## src/rtl/alu_sequencer.sv

```systemverilog
// alu_sequencer: fetch/decode/execute control unit that drives an external combinational ALU.
// Latency: data ops take FETCH+DECODE+EXECUTE (3 cycles min); JMP/RTN/NOP take FETCH+DECODE (2 cycles).
// Backpressure: FETCH holds instr_req until instr_ack; data memory is fixed one-cycle read latency.
module alu_sequencer #(
  parameter int SIZE   = 8,
  parameter int ADDR_W = 8
) (
  input  logic              clk,
  input  logic              rst,
  input  logic              start,
  output logic              instr_req,
  output logic [ADDR_W-1:0] instr_addr,
  input  logic              instr_ack,
  input  logic [ADDR_W+3:0] instr_rdata,
  output logic              dmem_rd_en,
  output logic              dmem_wr_en,
  output logic [ADDR_W-1:0] dmem_addr,
  output logic [SIZE-1:0]   dmem_wdata,
  input  logic [SIZE-1:0]   dmem_rdata,
  output logic              alu_ce,
  output logic [3:0]        alu_op_code,
  output logic [SIZE-1:0]   alu_left,
  output logic [SIZE-1:0]   alu_right,
  output logic              alu_carry_in,
  input  logic [SIZE-1:0]   alu_op_out,
  input  logic              alu_carry_out,
  output logic [SIZE-1:0]   acc,
  output logic              carry_flag,
  output logic              zero_flag,
  output logic [ADDR_W-1:0] pc,
  output logic              busy,
  output logic              halted
);

  localparam logic [2:0] S_IDLE   = 3'd0;
  localparam logic [2:0] S_FETCH  = 3'd1;
  localparam logic [2:0] S_DECODE = 3'd2;
  localparam logic [2:0] S_EXEC   = 3'd3;
  localparam logic [2:0] S_HALT   = 3'd4;

  localparam logic [3:0] OP_ADD       = 4'h0;
  localparam logic [3:0] OP_SUB       = 4'h1;
  localparam logic [3:0] OP_ST        = 4'h7;
  localparam logic [3:0] OP_LAST_DATA = 4'hB;
  localparam logic [3:0] OP_HLT       = 4'hC;
  localparam logic [3:0] OP_JMP       = 4'hD;
  localparam logic [3:0] OP_RTN       = 4'hE;
  localparam logic [3:0] OP_NOP       = 4'hF;

  localparam logic [ADDR_W-1:0] PC_ONE = {{(ADDR_W-1){1'b0}}, 1'b1};

  logic [2:0]        r_state;
  logic [3:0]        r_ir_op;
  logic [ADDR_W-1:0] r_ir_field;
  logic [ADDR_W-1:0] r_pc;
  logic [ADDR_W-1:0] r_ret;
  logic [SIZE-1:0]   r_acc;
  logic              r_carry;
  logic              r_zero;

  logic              w_fetch;
  logic              w_decode;
  logic              w_exec;
  logic              w_is_data;
  logic [ADDR_W-1:0] w_pc_inc;

  assign w_fetch   = (r_state == S_FETCH);
  assign w_decode  = (r_state == S_DECODE);
  assign w_exec    = (r_state == S_EXEC);
  assign w_is_data = (r_ir_op <= OP_LAST_DATA);
  assign w_pc_inc  = r_pc + PC_ONE;   // wraps modulo 2^ADDR_W

  // Sequencing: state, program counter and the single-level return register
  always_ff @(posedge clk or posedge rst) begin
    if (rst) begin
      r_state <= S_IDLE;
      r_pc    <= '0;
      r_ret   <= '0;
    end else begin
      case (r_state)
        S_IDLE, S_HALT: begin
          if (start) begin
            r_state <= S_FETCH;
            r_pc    <= '0;
          end
        end
        S_FETCH: begin
          if (instr_ack) r_state <= S_DECODE;
        end
        S_DECODE: begin
          case (r_ir_op)
            OP_HLT: r_state <= S_HALT;
            OP_JMP: begin
              r_ret   <= w_pc_inc;
              r_pc    <= r_ir_field;
              r_state <= S_FETCH;
            end
            OP_RTN: begin
              r_pc    <= r_ret;
              r_state <= S_FETCH;
            end
            OP_NOP: begin
              r_pc    <= w_pc_inc;
              r_state <= S_FETCH;
            end
            default: r_state <= S_EXEC;
          endcase
        end
        S_EXEC: begin
          r_pc    <= w_pc_inc;
          r_state <= S_FETCH;
        end
        default: r_state <= S_IDLE;
      endcase
    end
  end

  // Instruction register: captured only on the acknowledged fetch cycle
  always_ff @(posedge clk or posedge rst) begin
    if (rst) begin
      r_ir_op    <= '0;
      r_ir_field <= '0;
    end else if (w_fetch && instr_ack) begin
      r_ir_op    <= instr_rdata[ADDR_W+3:ADDR_W];
      r_ir_field <= instr_rdata[ADDR_W-1:0];
    end
  end

  // Accumulator and flags: written in EXECUTE by every data op except ST; only ADD/SUB touch carry
  always_ff @(posedge clk or posedge rst) begin
    if (rst) begin
      r_acc   <= '0;
      r_carry <= 1'b0;
      r_zero  <= 1'b0;
    end else if (w_exec && (r_ir_op != OP_ST)) begin
      r_acc  <= alu_op_out;
      r_zero <= (alu_op_out == '0);
      if ((r_ir_op == OP_ADD) || (r_ir_op == OP_SUB)) r_carry <= alu_carry_out;
    end
  end

  // Strobes are decoded from state so they fall the instant rst clears the state register
  assign instr_req    = w_fetch;
  assign instr_addr   = r_pc;
  assign dmem_rd_en   = w_decode && w_is_data;
  assign dmem_wr_en   = w_exec && (r_ir_op == OP_ST);
  assign dmem_addr    = r_ir_field;
  assign dmem_wdata   = r_acc;
  assign alu_ce       = w_exec;
  assign alu_op_code  = r_ir_op;
  assign alu_left     = r_acc;
  assign alu_right    = dmem_rdata;
  assign alu_carry_in = r_carry;

  assign acc        = r_acc;
  assign carry_flag = r_carry;
  assign zero_flag  = r_zero;
  assign pc         = r_pc;
  assign busy       = w_fetch || w_decode || w_exec;
  assign halted     = (r_state == S_HALT);

endmodule
```

## config.mk

```make
export PLATFORM = asap7
export DESIGN_NAME = alu_sequencer
export DESIGN_NICKNAME = d
export VERILOG_FILES = /design/src/rtl/alu_sequencer.sv
export SDC_FILE = /design/constraint.sdc
export NUM_CORES = 1
export LEC_CHECK = 0
export ABC_AREA = 1
export BUFFER_PORTS_ARGS = -buffer_cell BUFx4_ASAP7_75t_R
export CAP_MARGIN = 20
export CORE_UTILIZATION = 52
export CORNER = TC
export DETAILED_ROUTE_END_ITERATION = 10
export GPL_ROUTABILITY_DRIVEN = 0
export PLACE_DENSITY = 0.82
export SLEW_MARGIN = 25
export SYNTH_ARGS = -nofsm -noshare
export SYNTH_HDL_FRONTEND = slang
export SYNTH_SLANG_ARGS = --single-unit
```

## constraint.sdc

```tcl
# times in ps, capacitances in fF
create_clock -name clk -period 370 [get_ports clk]
set_input_delay 55.5 -clock clk [delete_from_list [all_inputs] [get_ports clk]]
set_output_delay 55.5 -clock clk [all_outputs]
set_load 5 [all_outputs]
```

# --- Word level (Yosys, flattened, before mapping) ---
# Cells that the tools add are included.
op_classes:
  add_sub_neg: 1
  order_cmp: 1
  n_eq_ne: 14
  mux: 7
  reduce_logical: 17
ops:
  columns: ["op", "n"]
  rows:
  - ["8-bit case mux with 3 select lines", 2]
  - ["4-bit equality test, second input constant", 4]
  - ["3-bit case mux with 4 select lines", 1]
  - ["8-bit by 1-bit adder with 8-bit output, second input constant", 1]
  - ["8-bit zero test", 1]
  - ["8-bit 2-to-1 mux", 1]
  - ["3-bit by 2-bit equality test with 1-bit output, second input constant", 2]
  - ["3-bit 2-to-1 mux", 2]
  - ["3-bit case mux with 2 select lines", 1]
  - ["2-bit AND reduction", 3]
  - ["4-bit by 1-bit equality test with 1-bit output, second input constant", 1]
  - ["4-bit by 3-bit equality test with 1-bit output, second input constant", 1]
  - ["4-bit <= comparator, second input constant", 1]
  - ["1-bit logical AND", 4]
  - ["4-bit zero test", 1]
  - ["2-bit inequality test, second input constant", 2]
  - ["4-bit by 1-bit inequality test with 1-bit output, second input constant", 1]
  - ["4-bit by 3-bit inequality test with 1-bit output, second input constant", 1]
  - ["3-bit by 1-bit equality test with 1-bit output, second input constant", 1]
  - ["3-bit equality test, second input constant", 1]
  - ["3-bit zero test", 1]
  - ["1-bit logical OR", 3]
  - ["3-bit AND reduction", 1]
  - ["3-bit nonzero test", 1]
  - ["other kinds (2)", 2]
word_totals:
  register_bits: 41
  in_bits: 33
  elab_cells: 48

# --- Logic depth before layout (Yosys ltp) ---
# Gate-level depths: netlist of the first run.
logic_depth:
  depth_word: 4
  ltp_mapped: 8

# --- Least setup slack after synthesis of the first run ---
# Ideal clock, no wire load.
synth_timing:
  path_type: "register to register"
  start: "register r_state[2]"
  end: "register r_pc[1], in the netlist instr_addr[1]"
  arrival_time_ps: 251.8
  setup_slack_ps: 94.8
  path_stages_with_launch: 8
  cell_sequence: "DFFASRHQNx1 -> NAND2x2 -> NOR2x2 -> INVx6 -> OAI21x1 -> BUFx6f -> AND2x4 -> AOI21x1"
synth_between:
  elab_chain_len: 4
  elab_cells_between_ends: 10
  classes_between: "5 x eq/ne; 1 x mux; 4 x reduce/logical"
synth_rtl:
  columns: ["item", "line", "text"]
  rows:
  - ["start: declaration", "52", "logic [2:0] r_state;"]
  - ["start signal: assignment", "76", "r_state <= S_IDLE;"]
  - ["start signal: assignment", "83", "r_state <= S_FETCH;"]
  - ["start signal: assignment", "88", "if (instr_ack) r_state <= S_DECODE;"]
  - ["3-bit equality test or 3-bit zero test (tied branches)", "80", "case (r_state)"]
  - ["2-bit OR reduction", "80", null]
  - ["2-bit inequality test (no source line) or 3-bit nonzero test (tied branches)", null, null]
  - ["3-bit AND reduction (no source line)", null, null]
  - ["end signal: assignment", "95", "r_pc <= r_ir_field;"]
  - ["end signal: assignment", "99", "r_pc <= r_ret;"]
  - ["end signal: assignment", "103", "r_pc <= w_pc_inc;"]
  - ["end: declaration", "55", "logic [ADDR_W-1:0] r_pc;"]
# Several ways; a longest one is shown, not always the timed one.
# A chain may end at the register's enable or synchronous reset.

# --- Final worst setup path of the first run ---
layout_timing:
  start: "register r_state[2]"
  end: "output dmem_rd_en"
layout_between:
  elab_chain_len: 2
layout_rtl:
  columns: ["item", "line", "text"]
  rows:
  - ["3-bit by 2-bit equality test with 1-bit output", "68", "assign w_decode = (r_state == S_DECODE);"]
  - ["1-bit logical AND", "145", "assign dmem_rd_en = w_decode && w_is_data;"]
  - ["end: declaration", "15", "output logic dmem_rd_en,"]
# No other way between the ends.

==> impl_results.html, run 1 <==
<table>
<tr><th>Metric</th><th>Value</th></tr>
<tr><th colspan="2">Worst hold path</th></tr>
<tr><td>Worst min path class</td><td>in2reg</td></tr>
<tr><td>Number of cells on the worst hold path</td><td>2</td></tr>
<tr><td>Hold EP</td><td>acc[4]</td></tr>
<tr><td>Min-Delay Startpoint</td><td>alu_op_out[4]</td></tr>
<tr><th colspan="2">Cells and area</th></tr>
<tr><td>Number of standard cells in the final layout excluding fillers</td><td>457</td></tr>
<tr><td>Net total in the final layout</td><td>427</td></tr>
<tr><td>Share of layout cells above drive strength 1</td><td>0.319</td></tr>
<tr><td>Area taken by multi-input logic gates</td><td>17.1 sq um</td></tr>
<tr><td>Final antenna diode count</td><td>0</td></tr>
<tr><td>Area taken by flip-flops and latches</td><td>15.5 sq um</td></tr>
<tr><td>Total of fill cells in the finished design</td><td>388</td></tr>
<tr><td>Layout Utilization</td><td>0.673</td></tr>
<tr><td>Syn-to-layout area delta</td><td>26.1%</td></tr>
<tr><th colspan="2">Yosys</th></tr>
<tr><td>Combined area of all synthesized cells</td><td>38.1 sq um</td></tr>
<tr><td>Total of flip-flops plus latches after synthesis</td><td>41</td></tr>
<tr><td>Share of the synthesized area in the top cell type</td><td>0.408</td></tr>
<tr><td>Sequential-to-total area share from yosys stat</td><td>0.408</td></tr>
<tr><td>Ys Warns</td><td>1</td></tr>
<tr><td>Post-synthesis async set-or-reset flop share</td><td>1.00</td></tr>
<tr><td>Average cell area after synthesis</td><td>0.126 sq um</td></tr>
<tr><td>Largest area contributor in the synthesized netlist</td><td>DFFASRHQNx1_ASAP7_75t_R</td></tr>
<tr><td>Ranking of synthesized cells by area</td><td>DFFASRHQNx1_ASAP7_75t_R 41%, NOR2x1_ASAP7_75t_R 7.8%, BUFx2_ASAP7_75t_R 7.5%</td></tr>
<tr><td>Cell count after synthesis</td><td>302</td></tr>
<tr><td>Number of distinct library cells after synthesis</td><td>27</td></tr>
<tr><td>Most used flip-flop cell after synthesis</td><td>DFFASRHQNx1_ASAP7_75t_R</td></tr>
<tr><th colspan="2">STA</th></tr>
<tr><td>Top achievable clock speed</td><td>2810 MHz</td></tr>
<tr><td>Setup skew after layout</td><td>5.27 ps</td></tr>
<tr><td>Hold violation count in the final report</td><td>0</td></tr>
<tr><td>Slew @ Worst Pin</td><td>150 ps</td></tr>
<tr><td>Final worst-path setup slack</td><td>14.7 ps</td></tr>
<tr><td>Number of pins exceeding their max-slew limit in the final report</td><td>0</td></tr>
<tr><td>Setup violation total in the final timing report</td><td>0</td></tr>
<tr><td>Share of the clock period used by the worst path after layout</td><td>0.960</td></tr>
<tr><td>Relative slew margins</td><td>0.532</td></tr>
<tr><td>Setup TNS Final</td><td>0 ps</td></tr>
<tr><td>Min Tclk post-route</td><td>355 ps</td></tr>
<tr><td>Unrepaired setup endpoints after global routing</td><td>false</td></tr>
<tr><th colspan="2">Detailed routing</th></tr>
<tr><td>Average wire per cell in the routed design</td><td>1.53 microns</td></tr>
<tr><td>Count of routing violations after the opening detailed-route iteration</td><td>57</td></tr>
<tr><td>DRT Wirelength</td><td>700 microns</td></tr>
<tr><td>Final antenna-violating net count</td><td>0</td></tr>
<tr><td>Detailed-routing iteration count for the pre-antenna-repair pass</td><td>4</td></tr>
<tr><td>Detailed-route DRC error count</td><td>0</td></tr>
<tr><td>Total number of vias</td><td>2717</td></tr>
<tr><td>DR vias/cell</td><td>5.95</td></tr>
<tr><th colspan="2">Worst setup path</th></tr>
<tr><td>Max Fanout on Critical Path</td><td>10</td></tr>
<tr><td>CP max stage delay</td><td>87 ps</td></tr>
<tr><td>Total stage count of the critical path</td><td>5</td></tr>
<tr><td>Crit path cell chain</td><td>NAND2x2 &gt; NOR2x2 &gt; INVx6 &gt; NOR2x1 &gt; BUFx4</td></tr>
<tr><td>Startpoint of the lowest-slack register-to-register path</td><td>r_state[0]</td></tr>
<tr><td>Worst-case reg-to-reg path depth</td><td>6</td></tr>
<tr><td>Bufs and invs on worst path</td><td>2</td></tr>
<tr><td>Critical path type</td><td>reg2out</td></tr>
<tr><td>Reg2Reg Setup Slack</td><td>42 ps</td></tr>
<tr><td>Cell with the largest stage delay on the worst path</td><td>DFFASRHQNx1_ASAP7_75t_R</td></tr>
<tr><td>R2r endpoint</td><td>instr_addr[7]</td></tr>
<tr><td>Largest delay share family, worst path</td><td>simple AND/OR/NAND/NOR gates</td></tr>
<tr><td>Data required, critical path</td><td>315 ps</td></tr>
<tr><td>Launching element type of the critical path</td><td>flop</td></tr>
<tr><td>Worst path arrival time</td><td>300 ps</td></tr>
<tr><td>CP Capture Type</td><td>output port</td></tr>
<tr><th colspan="2">Clock network</th></tr>
<tr><td>Buffer cell driving the clock tree root</td><td>BUFx2_ASAP7_75t_R</td></tr>
<tr><td>Clock slew seen by the registers of the worst setup and hold paths</td><td>38 ps</td></tr>
<tr><td>Deepest level of the CTS H-tree</td><td>2</td></tr>
<tr><td>Clk sinks</td><td>41</td></tr>
<tr><td>Buffer depth of the longest clock path</td><td>2</td></tr>
<tr><td>TritonCTS clock tree</td><td>done</td></tr>
<tr><td>Insertion delay to the later sink of the worst-skew pair</td><td>54 ps</td></tr>
<tr><td>CTS buffer count</td><td>5</td></tr>
<tr><th colspan="2">Die</th></tr>
<tr><td>Die height</td><td>10.6 microns</td></tr>
<tr><td>DIE WIDTH</td><td>10.6 microns</td></tr>
<tr><td>Std cell rows</td><td>31</td></tr>
<tr><td>Full die area</td><td>112 sq um</td></tr>
<tr><td>Boundary Pins</td><td>102</td></tr>
<tr><td>Placeable Area</td><td>71.4 sq um</td></tr>
<tr><td>Initial Util</td><td>0.534</td></tr>
<tr><th colspan="2">Pwr</th></tr>
<tr><td>Maximum VDD drop</td><td>4290 uV</td></tr>
<tr><td>Leakage power</td><td>34.0 nW</td></tr>
<tr><td>Net switching power</td><td>0.497 mW</td></tr>
<tr><td>Pint</td><td>0.505 mW</td></tr>
<tr><td>Portion of total power attributed to the clock network</td><td>0.069</td></tr>
<tr><td>Power share of the combinational group</td><td>0.670</td></tr>
<tr><td>Switching Fraction</td><td>0.496</td></tr>
<tr><td>Power density cells</td><td>20800 nW/um^2</td></tr>
<tr><td>Fraction of power consumed by sequential logic</td><td>0.261</td></tr>
<tr><th colspan="2">Place</th></tr>
<tr><td>Post-placement setup slack</td><td>47.8 ps</td></tr>
<tr><td>Total instance count after detailed placement</td><td>449</td></tr>
<tr><td>Input/output buffers</td><td>85</td></tr>
<tr><td>Detailed-placement wirelength estimate</td><td>579 microns</td></tr>
<tr><th colspan="2">Global route</th></tr>
<tr><td>Wire length of the first global-routing pass</td><td>1.16 mm</td></tr>
<tr><td>Global-route usage over all layers</td><td>0.0806</td></tr>
<tr><td>Pin count of the biggest net entering global routing</td><td>42</td></tr>
<tr><td>Via count of the first global-routing pass</td><td>2561</td></tr>
<tr><td>GRT overflow</td><td>0</td></tr>
<tr><th colspan="2">Flow run</th></tr>
<tr><td>Max-cap viol count</td><td>0</td></tr>
<tr><th colspan="2">Run status</th></tr>
<tr><td>Outcome</td><td>finished clean</td></tr>
</table>
-- power by group through the flow --
stage,combinational (mW),sequential [mW],clock (mW)
finish,0.671,0.262,0.0691
global route,0.698,0.266,0.0733
CTS,0.676,0.262,0.0698
detailed placement,0.673,0.266,0
global placement,0.667,0.265,0
floorplan,0.543,0.253,0
-- routing by layer --
metal	GRT usage	up-vias	wire, microns
M1	-	1064	-
M2	0.167	1421	247
M3	0.157	176	332
M4	0.0369	56	80
M5	0.0350	0	39
M6	0	0	0
M7	0	-	0
-- cell type report --
cell class                      count  share of cell area
Multi-Input combinational cell    170               0.356
Sequential cell                    41               0.323
Timing Repair Buffer               88               0.186
Inverter                           47              0.0455
Tap cell                           62              0.0376
Tie cell                           41              0.0373
Clock buffer                        7              0.0127
Clock inverter                      1             0.00152
-- synthesized netlist by cell type, types with 2 or more instances --
| cell type | instances |
|---|---|
| AND2x2_ASAP7_75t_R | 11 |
| AND2x4_ASAP7_75t_R | 2 |
| AND3x1_ASAP7_75t_R | 25 |
| AO21x1_ASAP7_75t_R | 29 |
| AOI21x1_ASAP7_75t_R | 18 |
| BUFx2_ASAP7_75t_R | 39 |
| BUFx3_ASAP7_75t_R | 3 |
| DFFASRHQNx1_ASAP7_75t_R | 41 |
| INVx1_ASAP7_75t_R | 43 |
| INVx2_ASAP7_75t_R | 2 |
| NAND2x1_ASAP7_75t_R | 13 |
| NAND3x1_ASAP7_75t_R | 4 |
| NOR2x1_ASAP7_75t_R | 34 |
| NOR2x2_ASAP7_75t_R | 3 |
| NOR3x1_ASAP7_75t_R | 3 |
| OA21x2_ASAP7_75t_R | 4 |
| OAI21x1_ASAP7_75t_R | 15 |
| OR4x1_ASAP7_75t_R | 2 |
| XOR2x2_ASAP7_75t_R | 3 |
-- worst max path at each step --
stage	from	endpoint	slack, ps
floorplan	r_state[2]	instr_addr[1]	95
global placement	r_state[0]	instr_addr[5]	59
detailed placement	r_state[0]	instr_addr[7]	48
CTS	r_state[2]	dmem_rd_en	13
global route	r_state[2]	dmem_rd_en	2
finish	r_state[2]	dmem_rd_en	15
-- registers in the layout (all words and copies together), names as in the netlist --
register,cells
alu_op_code,4
alu_carry_in,1
zero_flag,1
r_ret,8
instr_addr,8
r_state,3
acc,8
dmem_addr,8
-- repair_timing --
| item | CTS | global route |
|---|---|---|
| hold buffers | 0 | 0 |
| setup buffers | 0 | 0 |
| setup endpoints to repair | 1 | 0 |
| resized for setup | 1 | 0 |
-- layout by cell type, fill, tap and decap left out, types with 2 or more instances in the layout --
master	instances
NAND3x1_ASAP7_75t_R	4
OR4x1_ASAP7_75t_R	2
INVx3_ASAP7_75t_R	2
AO21x1_ASAP7_75t_R	29
NOR2x2_ASAP7_75t_R	3
DFFASRHQNx1_ASAP7_75t_R	41
NOR3x1_ASAP7_75t_R	3
AOI21x1_ASAP7_75t_R	18
BUFx4_ASAP7_75t_R	85
AND2x4_ASAP7_75t_R	2
OAI21x1_ASAP7_75t_R	15
XOR2x2_ASAP7_75t_R	3
BUFx2_ASAP7_75t_R	6
INVx2_ASAP7_75t_R	2
OA21x2_ASAP7_75t_R	4
AND2x2_ASAP7_75t_R	11
TIEHIx1_ASAP7_75t_R	41
BUFx3_ASAP7_75t_R	3
INVx1_ASAP7_75t_R	43
AND3x1_ASAP7_75t_R	24
NOR2x1_ASAP7_75t_R	34
NAND2x1_ASAP7_75t_R	13
-- per-stage QoR --
| stage | total power [mW] | hold slack, ps | cell area [sq um] |
|---|---|---|---|
| after floorplan | 0.796 | 54.8 | 39.9 |
| after global placement | 0.932 | 56.5 | 47.4 |
| after detailed placement | 0.940 | 57.2 | 47.4 |
| after CTS | 1.01 | 20.6 | 48.1 |
| after global routing | 1.04 | 16.9 | 48.1 |
| final | 1.00 | 21.9 | 48.1 |
-- kinds of logic (layout without fill, tap and decap cells) --
kind of cell              Yosys count  after routing  share of synthesized area
DFF                                41             41                      0.408
buffers and inverters              90            143                      0.143
and+or+nand+nor                    99             99                      0.250
AOI/OAI and AO/OA                  68             68                      0.185
other                               1             41                    0.00115
xor gates and xnor gates            3              3                     0.0126
(Power assumes the default switching activity.)
==> run 2, diff against run 1 <==
--- a/config.mk
+++ b/config.mk
@@ -8,11 +8,11 @@
 export ABC_AREA = 1
 export BUFFER_PORTS_ARGS = -buffer_cell BUFx4_ASAP7_75t_R
 export CAP_MARGIN = 20
-export CORE_UTILIZATION = 52
+export CORE_UTILIZATION = 47
 export CORNER = TC
 export DETAILED_ROUTE_END_ITERATION = 10
 export GPL_ROUTABILITY_DRIVEN = 0
-export PLACE_DENSITY = 0.82
+export PLACE_DENSITY = 0.79
 export SLEW_MARGIN = 25
 export SYNTH_ARGS = -nofsm -noshare
 export SYNTH_HDL_FRONTEND = slang
==> constraint.sdc (replaced) <==
# times in ps, capacitances in fF
create_clock -name clk -period 305 [get_ports clk]
set_input_delay 45.75 -clock clk [delete_from_list [all_inputs] [get_ports clk]]
set_output_delay 45.75 -clock clk [all_outputs]
set_load 5 [all_outputs]
==> run 2 against run 1 <==
Core utilization shrank 6.0 points. Flip-flop and latch count unchanged. Worst hold slack got worse by 6.1 ps. Highest routed layer unchanged.
==> impl_results.html, run 2 (synthesized netlist as in run 1, its figures left out) <==
<table>
<tr><th>Metric</th><th>Value</th></tr>
<tr><th colspan="2">Worst setup path</th></tr>
<tr><td>Crit path cell chain</td><td>INVx3 &gt; NAND2x2 &gt; NOR2x2 &gt; INVx6 &gt; NOR2x1 &gt; BUFx4f</td></tr>
<tr><td>Largest delay share family, worst path</td><td>flip-flops</td></tr>
<tr><td>Reg2Reg Setup Slack</td><td>37 ps (-5 ps)</td></tr>
<tr><td>Critical Path Source</td><td>r_state[1]</td></tr>
<tr><td>Worst path arrival time</td><td>249 ps (-51 ps)</td></tr>
<tr><td>Data required, critical path</td><td>259 ps (-55 ps)</td></tr>
<tr><td>Startpoint of the lowest-slack register-to-register path</td><td>r_state[1]</td></tr>
<tr><td>CP endpoint</td><td>dmem_rd_en</td></tr>
<tr><td>Total stage count of the critical path</td><td>6 (+1)</td></tr>
<tr><td>R2r endpoint</td><td>r_ret[3]</td></tr>
<tr><td>CP max stage delay</td><td>72 ps (-14 ps)</td></tr>
<tr><td>Launching element type of the critical path</td><td>flop</td></tr>
<tr><td>Max Fanout on Critical Path</td><td>5 (-5)</td></tr>
<tr><td>Worst-case reg-to-reg path depth</td><td>7 (+1)</td></tr>
<tr><td>Cell with the largest stage delay on the worst path</td><td>DFFASRHQNx1_ASAP7_75t_R</td></tr>
<tr><td>Bufs and invs on worst path</td><td>3 (+1)</td></tr>
<tr><td>Critical path type</td><td>reg2out</td></tr>
<tr><td>CP Capture Type</td><td>output port</td></tr>
<tr><th colspan="2">Pwr</th></tr>
<tr><td>Leakage power</td><td>35.1 nW (+3.0%)</td></tr>
<tr><td>Maximum VDD drop</td><td>5630 uV (+31%)</td></tr>
<tr><td>Total power after layout</td><td>1.23 mW (+23%)</td></tr>
<tr><td>Power density cells</td><td>25100 nW/um^2 (+21%)</td></tr>
<tr><th colspan="2">Cells and area</th></tr>
<tr><td>Final antenna diode count</td><td>0 (unchanged)</td></tr>
<tr><td>Share of layout cells above drive strength 1</td><td>0.337 (+0.0176)</td></tr>
<tr><td>Most frequent cells in the layout</td><td>84 x BUFx4_ASAP7_75t_R, 43 x INVx1_ASAP7_75t_R, 41 x DFFASRHQNx1_ASAP7_75t_R, 41 x TIEHIx1_ASAP7_75t_R, 33 x NOR2x1_ASAP7_75t_R</td></tr>
<tr><td>Syn-to-layout area delta</td><td>28.4%</td></tr>
<tr><td>Total of fill cells in the finished design</td><td>434 (+12%)</td></tr>
<tr><td>Most common cell after layout, fill and taps aside</td><td>BUFx4_ASAP7_75t_R</td></tr>
<tr><td>Net total in the final layout</td><td>436 (+2.1%)</td></tr>
<tr><th colspan="2">Global route</th></tr>
<tr><td>Pin count of the biggest net entering global routing</td><td>42 (unchanged)</td></tr>
<tr><td>Wire length of the first global-routing pass</td><td>1.15 mm (-1.2%)</td></tr>
<tr><td>Global-route usage over all layers</td><td>0.0714 (-0.00919)</td></tr>
<tr><td>GRT overflow</td><td>0 (unchanged)</td></tr>
<tr><td>Via count of the first global-routing pass</td><td>2598 (+1.4%)</td></tr>
<tr><th colspan="2">Clock network</th></tr>
<tr><td>Insertion delay to the later sink of the worst-skew pair</td><td>53 ps (about the same)</td></tr>
<tr><td>Buffer depth of the longest clock path</td><td>2 (unchanged)</td></tr>
<tr><td>TritonCTS clock tree</td><td>done</td></tr>
<tr><td>Clk sinks</td><td>41 (unchanged)</td></tr>
<tr><td>Deepest level of the CTS H-tree</td><td>2 (unchanged)</td></tr>
<tr><td># hold bufs at CTS</td><td>0 (unchanged)</td></tr>
<tr><td>Clock slew seen by the registers of the worst setup and hold paths</td><td>35 ps (-3 ps)</td></tr>
<tr><td>CTS buffer count</td><td>5 (unchanged)</td></tr>
<tr><td>Buffer cell driving the clock tree root</td><td>BUFx2_ASAP7_75t_R</td></tr>
<tr><th colspan="2">Run status</th></tr>
<tr><td>Outcome</td><td>finished clean</td></tr>
<tr><th colspan="2">Detailed routing</th></tr>
<tr><td>DR vias/cell</td><td>5.78 (-2.8%)</td></tr>
<tr><td>Detailed-route DRC error count</td><td>0 (unchanged)</td></tr>
<tr><td>Average wire per cell in the routed design</td><td>1.47 microns (-4.0%)</td></tr>
<tr><td>DRT Wirelength</td><td>691 microns (-1.3%)</td></tr>
<tr><td>Count of routing violations after the opening detailed-route iteration</td><td>74 (+30%)</td></tr>
<tr><td>Final antenna-violating net count</td><td>0 (unchanged)</td></tr>
<tr><td>Total number of vias</td><td>2717 (unchanged)</td></tr>
<tr><td>Detailed-routing iteration count for the pre-antenna-repair pass</td><td>3 (-1)</td></tr>
<tr><th colspan="2">Die</th></tr>
<tr><td>Std cell rows</td><td>33 (+6.5%)</td></tr>
<tr><td>DIE WIDTH</td><td>11.0 microns (+4.2%)</td></tr>
<tr><td>Full die area</td><td>121 sq um (+8.6%)</td></tr>
<tr><td>Boundary Pins</td><td>102 (unchanged)</td></tr>
<tr><td>Initial Util</td><td>0.477 (-0.0565)</td></tr>
<tr><td>Placeable Area</td><td>79.9 sq um (+12%)</td></tr>
<tr><td>Die height</td><td>11.0 microns (+4.2%)</td></tr>
<tr><th colspan="2">Place</th></tr>
<tr><td>Detailed-placement wirelength estimate</td><td>569 microns (-1.8%)</td></tr>
<tr><td>Input/output buffers</td><td>85 (unchanged)</td></tr>
<tr><td>Post-placement setup slack</td><td>11.7 ps (-36.1 ps)</td></tr>
<tr><th colspan="2">STA</th></tr>
<tr><td>Relative slew margins</td><td>0.607 (+0.0749)</td></tr>
<tr><td>Setup violation total in the final timing report</td><td>0 (unchanged)</td></tr>
<tr><td>Setup skew after layout</td><td>5.09 ps (-0.184 ps)</td></tr>
<tr><td>Min Tclk post-route</td><td>295 ps</td></tr>
<tr><td>Share of the clock period used by the worst path after layout</td><td>0.966</td></tr>
<tr><td>Top achievable clock speed</td><td>3390 MHz</td></tr>
<tr><td>Final worst-path setup slack</td><td>10.4 ps (-4.27 ps)</td></tr>
<tr><td>Unrepaired setup endpoints after global routing</td><td>false</td></tr>
<tr><td>Setup TNS Final</td><td>0 ps (unchanged)</td></tr>
<tr><td>Hold violation count in the final report</td><td>0 (unchanged)</td></tr>
<tr><td>Slew @ Worst Pin</td><td>126 ps (-24.0 ps)</td></tr>
<tr><td>Number of pins exceeding their max-slew limit in the final report</td><td>0 (unchanged)</td></tr>
<tr><th colspan="2">Worst hold path</th></tr>
<tr><td>Worst min path class</td><td>in2reg</td></tr>
<tr><th colspan="2">Flow run</th></tr>
<tr><td>Max-cap viol count</td><td>0 (unchanged)</td></tr>
</table>
run 2: changes by cell type in the layout (fill, tap and decap cells not counted):
cell,delta
BUFx3_ASAP7_75t_R,+9
BUFx2_ASAP7_75t_R,+2
BUFx4_ASAP7_75t_R,-1
BUFx4f_ASAP7_75t_R,+1
BUFx8_ASAP7_75t_R,-1
INVx3_ASAP7_75t_R,-1
NOR2x1_ASAP7_75t_R,-1
NOR2x2_ASAP7_75t_R,+1
run 2: timing repair:
action | 4_1_cts | 5_1_grt
setup buffers | 3 | 2
gates cloned | 0 | 0
pin swaps | 1 | 0
endpoints found under the setup margin | 3 | 1
resized for setup | 3 | 0
run 2: how the worst min path moves through the flow:
stage / from / end / cells after the start
floorplan: alu_op_out[0] / acc[0] / 1
global placement: r_ret[7] / r_ret[7] / 1
detailed placement: r_ret[4] / r_ret[4] / 1
CTS: alu_op_out[4] / acc[4] / 2
global route: alu_op_out[4] / acc[4] / 2
finish: alu_op_out[4] / acc[4] / 2
run 2: final cells by class:
type	instances	area [sq um]	area share
multi-input combinational	170	17.2	0.351
sequential	41	15.5	0.318
timing repair buffer	97	9.74	0.199
inverter	47	2.19	0.0447
tap	66	1.92	0.0393
tie	41	1.79	0.0366
clock buffer	8	0.583	0.0119
run 2: through the flow:
stage	instances	util	area, sq um	hold slack, ps
floorplan	342	-	39.9	53.6
detailed placement	457	0.599	47.8	56.8
CTS	468	0.611	48.8	14.1
finish	470	0.613	48.9	15.8
global placement	457	0.599	47.8	56.4
global route	470	0.613	48.9	11.1
run 2: worst register-to-register path, delay by kind of cell (launching register included):
kind                   cells  stage delay, ps
AO/OA/AOI/OAI              1              29
buffers and inverters      3              80
flip-flops                 1              72
AND/OR/NAND/NOR            3              72
run 2: power by group:
group | internal (mW) | total [mW] | switching [mW]
clock network | 0.0263 | 0.0739 | 0.0476
logic | 0.353 | 0.848 | 0.494
registers | 0.244 | 0.308 | 0.0636
total | 0.624 | 1.23 | 0.605
run 2: metal layers:
metal	vias to the layer above	wire length [microns]	global-route usage
M2	1431	261	0.157
M3	150	322	0.136
M1	1082	-	-
M5	0	39	0.0309
M7	-	0	0
M6	0	0	0
M4	54	66	0.0278
==> run 3, diff against run 2 <==
--- a/config.mk
+++ b/config.mk
@@ -8,6 +8,7 @@
 export ABC_AREA = 1
 export BUFFER_PORTS_ARGS = -buffer_cell BUFx4_ASAP7_75t_R
 export CAP_MARGIN = 20
+export CORE_ASPECT_RATIO = 0.9
 export CORE_UTILIZATION = 47
 export CORNER = TC
 export DETAILED_ROUTE_END_ITERATION = 10
==> run 3 against run 2 <==
Register-to-register slack got worse by 23 ps. Wire length is 8.1% higher. Design area is 0.71% higher. Combinational power up 0.9%. Flip-flop and latch count unchanged. Via count up 2.6%.
==> impl_results.html, run 3 (synthesized netlist as in run 1, its figures left out) <==
<table>
<tr><th>Metric</th><th>Value</th></tr>
<tr><th colspan="2">Clock network</th></tr>
<tr><td>Buffer depth of the longest clock path</td><td>2 (unchanged)</td></tr>
<tr><td>Buffer cell driving the clock tree root</td><td>BUFx2_ASAP7_75t_R</td></tr>
<tr><td>Clk sinks</td><td>41 (unchanged)</td></tr>
<tr><td>Insertion delay to the later sink of the worst-skew pair</td><td>54 ps (about the same)</td></tr>
<tr><td># hold bufs at CTS</td><td>0 (unchanged)</td></tr>
<tr><td>CTS buffer count</td><td>5 (unchanged)</td></tr>
<tr><td>Clock slew seen by the registers of the worst setup and hold paths</td><td>37 ps (+2 ps)</td></tr>
<tr><td>Deepest level of the CTS H-tree</td><td>2 (unchanged)</td></tr>
<tr><td>TritonCTS clock tree</td><td>done</td></tr>
<tr><th colspan="2">STA</th></tr>
<tr><td>Top achievable clock speed</td><td>3400 MHz (+0.19%)</td></tr>
<tr><td>Slew @ Worst Pin</td><td>151 ps (+24.9 ps)</td></tr>
<tr><td>Min Tclk post-route</td><td>294 ps (-0.551 ps)</td></tr>
<tr><td>Unrepaired setup endpoints after global routing</td><td>false</td></tr>
<tr><td>Worst Hold Slack</td><td>13.2 ps (-2.62 ps)</td></tr>
<tr><td>Share of the clock period used by the worst path after layout</td><td>0.964 (-0.00181)</td></tr>
<tr><td>Relative slew margins</td><td>0.529 (-0.0779)</td></tr>
<tr><td>Number of pins exceeding their max-slew limit in the final report</td><td>0 (unchanged)</td></tr>
<tr><td>Setup TNS Final</td><td>0 ps (unchanged)</td></tr>
<tr><td>Setup skew after layout</td><td>5.00 ps (-0.0911 ps)</td></tr>
<tr><td>Hold violation count in the final report</td><td>0 (unchanged)</td></tr>
<tr><td>Setup violation total in the final timing report</td><td>0 (unchanged)</td></tr>
<tr><th colspan="2">Cells and area</th></tr>
<tr><td>Number of standard cells in the final layout excluding fillers</td><td>468 (-0.43%)</td></tr>
<tr><td>Most common cell after layout, fill and taps aside</td><td>BUFx4_ASAP7_75t_R</td></tr>
<tr><td>Most frequent cells in the layout</td><td>84 x BUFx4_ASAP7_75t_R, 43 x INVx1_ASAP7_75t_R, 41 x DFFASRHQNx1_ASAP7_75t_R, 41 x TIEHIx1_ASAP7_75t_R, 33 x NOR2x1_ASAP7_75t_R</td></tr>
<tr><td>Area taken by multi-input logic gates</td><td>17.2 sq um (unchanged)</td></tr>
<tr><td>Final Cell Area</td><td>49.3 sq um (+0.71%)</td></tr>
<tr><td>Final antenna diode count</td><td>0 (unchanged)</td></tr>
<tr><td>Layout Utilization</td><td>0.623 (+0.0104)</td></tr>
<tr><td>Area taken by flip-flops and latches</td><td>15.5 sq um (unchanged)</td></tr>
<tr><td>Total of fill cells in the finished design</td><td>447 (+3.0%)</td></tr>
<tr><td>Syn-to-layout area delta</td><td>29.3%</td></tr>
<tr><td>Share of layout cells above drive strength 1</td><td>0.340 (+0.00327)</td></tr>
<tr><td>Net total in the final layout</td><td>438 (+0.46%)</td></tr>
<tr><th colspan="2">Worst setup path</th></tr>
<tr><td>R2r endpoint</td><td>instr_addr[7]</td></tr>
<tr><td>Data required, critical path</td><td>259 ps (about the same)</td></tr>
<tr><td>Max Fanout on Critical Path</td><td>5 (unchanged)</td></tr>
<tr><td>Worst path arrival time</td><td>248 ps (about the same)</td></tr>
<tr><td>Worst-case reg-to-reg path depth</td><td>7 (unchanged)</td></tr>
<tr><td>Bufs and invs on worst path</td><td>3 (unchanged)</td></tr>
<tr><td>CP max stage delay</td><td>77 ps (+5 ps)</td></tr>
<tr><td>Reg2Reg Setup Slack</td><td>14 ps (-23 ps)</td></tr>
<tr><td>Critical path type</td><td>reg2out</td></tr>
<tr><td>Cell with the largest stage delay on the worst path</td><td>DFFASRHQNx1_ASAP7_75t_R</td></tr>
<tr><td>Largest delay share family, worst path</td><td>flip-flops</td></tr>
<tr><td>Crit path cell chain</td><td>INVx3 &gt; NAND2x2 &gt; NOR2x2 &gt; INVx6 &gt; NOR2x1 &gt; BUFx6f</td></tr>
<tr><td>CP Capture Type</td><td>output port</td></tr>
<tr><td>Startpoint of the lowest-slack register-to-register path</td><td>r_state[1]</td></tr>
<tr><td>Launching element type of the critical path</td><td>flop</td></tr>
<tr><th colspan="2">Detailed routing</th></tr>
<tr><td>M2 layer wirelength in the final routing</td><td>263 microns (+0.77%)</td></tr>
<tr><td>Final antenna-violating net count</td><td>0 (unchanged)</td></tr>
<tr><td>Detailed-routing iteration count for the pre-antenna-repair pass</td><td>3 (unchanged)</td></tr>
<tr><td>Count of routing violations after the opening detailed-route iteration</td><td>54 (-27%)</td></tr>
<tr><td>Routed wl M3</td><td>368 microns (+14%)</td></tr>
<tr><td>DRT Wirelength</td><td>747 microns (+8.1%)</td></tr>
<tr><td>Routed length on M4</td><td>80 microns (+21%)</td></tr>
<tr><td>Total number of vias</td><td>2787 (+2.6%)</td></tr>
<tr><td>DR vias/cell</td><td>5.96 (+3.0%)</td></tr>
<tr><td>Average wire per cell in the routed design</td><td>1.60 microns (+8.6%)</td></tr>
<tr><td>Detailed-route DRC error count</td><td>0 (unchanged)</td></tr>
<tr><th colspan="2">Global route</th></tr>
<tr><td>Wire length of the first global-routing pass</td><td>1.23 mm (+7.1%)</td></tr>
<tr><td>Pin count of the biggest net entering global routing</td><td>42 (unchanged)</td></tr>
<tr><td>Via count of the first global-routing pass</td><td>2732 (+5.2%)</td></tr>
<tr><td>GRT overflow</td><td>0 (unchanged)</td></tr>
<tr><td>Global-route usage over all layers</td><td>0.0769 (+0.00544)</td></tr>
<tr><th colspan="2">Flow run</th></tr>
<tr><td>Max-cap viol count</td><td>0 (unchanged)</td></tr>
<tr><th colspan="2">Pwr</th></tr>
<tr><td>Power density cells</td><td>25600 nW/um^2 (+2.0%)</td></tr>
<tr><td>Maximum VDD drop</td><td>6510 uV (+16%)</td></tr>
<tr><td>Leakage power</td><td>36.0 nW (+2.7%)</td></tr>
<tr><th colspan="2">Run status</th></tr>
<tr><td>Outcome</td><td>finished clean</td></tr>
<tr><th colspan="2">Place</th></tr>
<tr><td>Detailed-placement wirelength estimate</td><td>605 microns (+6.4%)</td></tr>
<tr><td>Placed Instance Area</td><td>47.7 sq um (-0.24%)</td></tr>
<tr><td>Total instance count after detailed placement</td><td>453 (-0.88%)</td></tr>
<tr><td>Input/output buffers</td><td>85 (unchanged)</td></tr>
<tr><th colspan="2">Die</th></tr>
<tr><td>Full die area</td><td>121 sq um (about the same)</td></tr>
<tr><td>DIE WIDTH</td><td>11.5 microns (+4.4%)</td></tr>
<tr><td>Initial Util</td><td>0.482 (+0.00466)</td></tr>
<tr><td>Placeable Area</td><td>79.1 sq um (-0.97%)</td></tr>
<tr><td>Boundary Pins</td><td>102 (unchanged)</td></tr>
<tr><td>Die height</td><td>10.5 microns (-4.2%)</td></tr>
<tr><td>Std cell rows</td><td>31 (-6.1%)</td></tr>
<tr><th colspan="2">Worst hold path</th></tr>
<tr><td>Hold EP</td><td>acc[7]</td></tr>
<tr><td>Min-Delay Startpoint</td><td>alu_op_out[7]</td></tr>
<tr><td>Worst min path class</td><td>in2reg</td></tr>
<tr><td>Number of cells on the worst hold path</td><td>2 (unchanged)</td></tr>
</table>
-- run 3: changes by cell type in the layout (fill, tap and decap cells not counted) --
cell | before | now
BUFx10_ASAP7_75t_R | 0 | 2
BUFx2_ASAP7_75t_R | 8 | 6
BUFx3_ASAP7_75t_R | 12 | 14
BUFx4f_ASAP7_75t_R | 1 | 0
BUFx6f_ASAP7_75t_R | 0 | 1
-- run 3: how the worst max path moves through the flow --
| stage | to | from | slack, ps | cells after the start |
|---|---|---|---|---|
| floorplan | instr_addr[1] | r_state[2] | 30 | 7 |
| global placement | instr_addr[5] | r_state[1] | 20 | 7 |
| detailed placement | instr_addr[0] | r_state[2] | 13 | 6 |
| CTS | dmem_rd_en | r_state[2] | 0.2 | 5 |
| global route | dmem_rd_en | r_state[1] | 0.5 | 6 |
| finish | dmem_rd_en | r_state[1] | 11 | 6 |
-- run 3: where the power goes --
part           total [mW]  internal, mW  switching, mW  leakage [nW]
clock              0.0978        0.0473         0.0505          1.02
combinational       0.856         0.358          0.497          28.2
sequential          0.309         0.244         0.0653          6.76
total                1.26         0.650          0.613          36.0
-- run 3: repair_timing --
| action | 4_1_cts | 5_1_grt |
|---|---|---|
| setup buffers | 5 | 2 |
| endpoints found under the setup margin | 3 | 1 |
| pin swaps | 1 | 0 |
| resized for setup | 2 | 2 |
-- run 3: layer usage --
layer	global-route usage	share of wire
M7	0	0
M6	0.00105	0
M5	0.0268	0.046
M4	0.0300	0.11
M3	0.157	0.49
M2	0.161	0.35
-- run 3: metrics by stage --
step                      setup slack [ps]  power [mW]
final                                 11.0        1.26
after global routing                 0.544        1.31
after CTS                            0.243        1.26
after detailed placement              13.4        1.16
after global placement                20.3        1.14
after floorplan                       29.8       0.965
-- run 3: area by class of cell --
type / instances / area share
Timing Repair Buffer: 99 / 0.202
Clock buffer: 8 / 0.0172
Inverter: 47 / 0.0444
Sequential cell: 41 / 0.315
Tie cell: 41 / 0.0364
Tap cell: 62 / 0.0367
Multi-Input combinational cell: 170 / 0.348
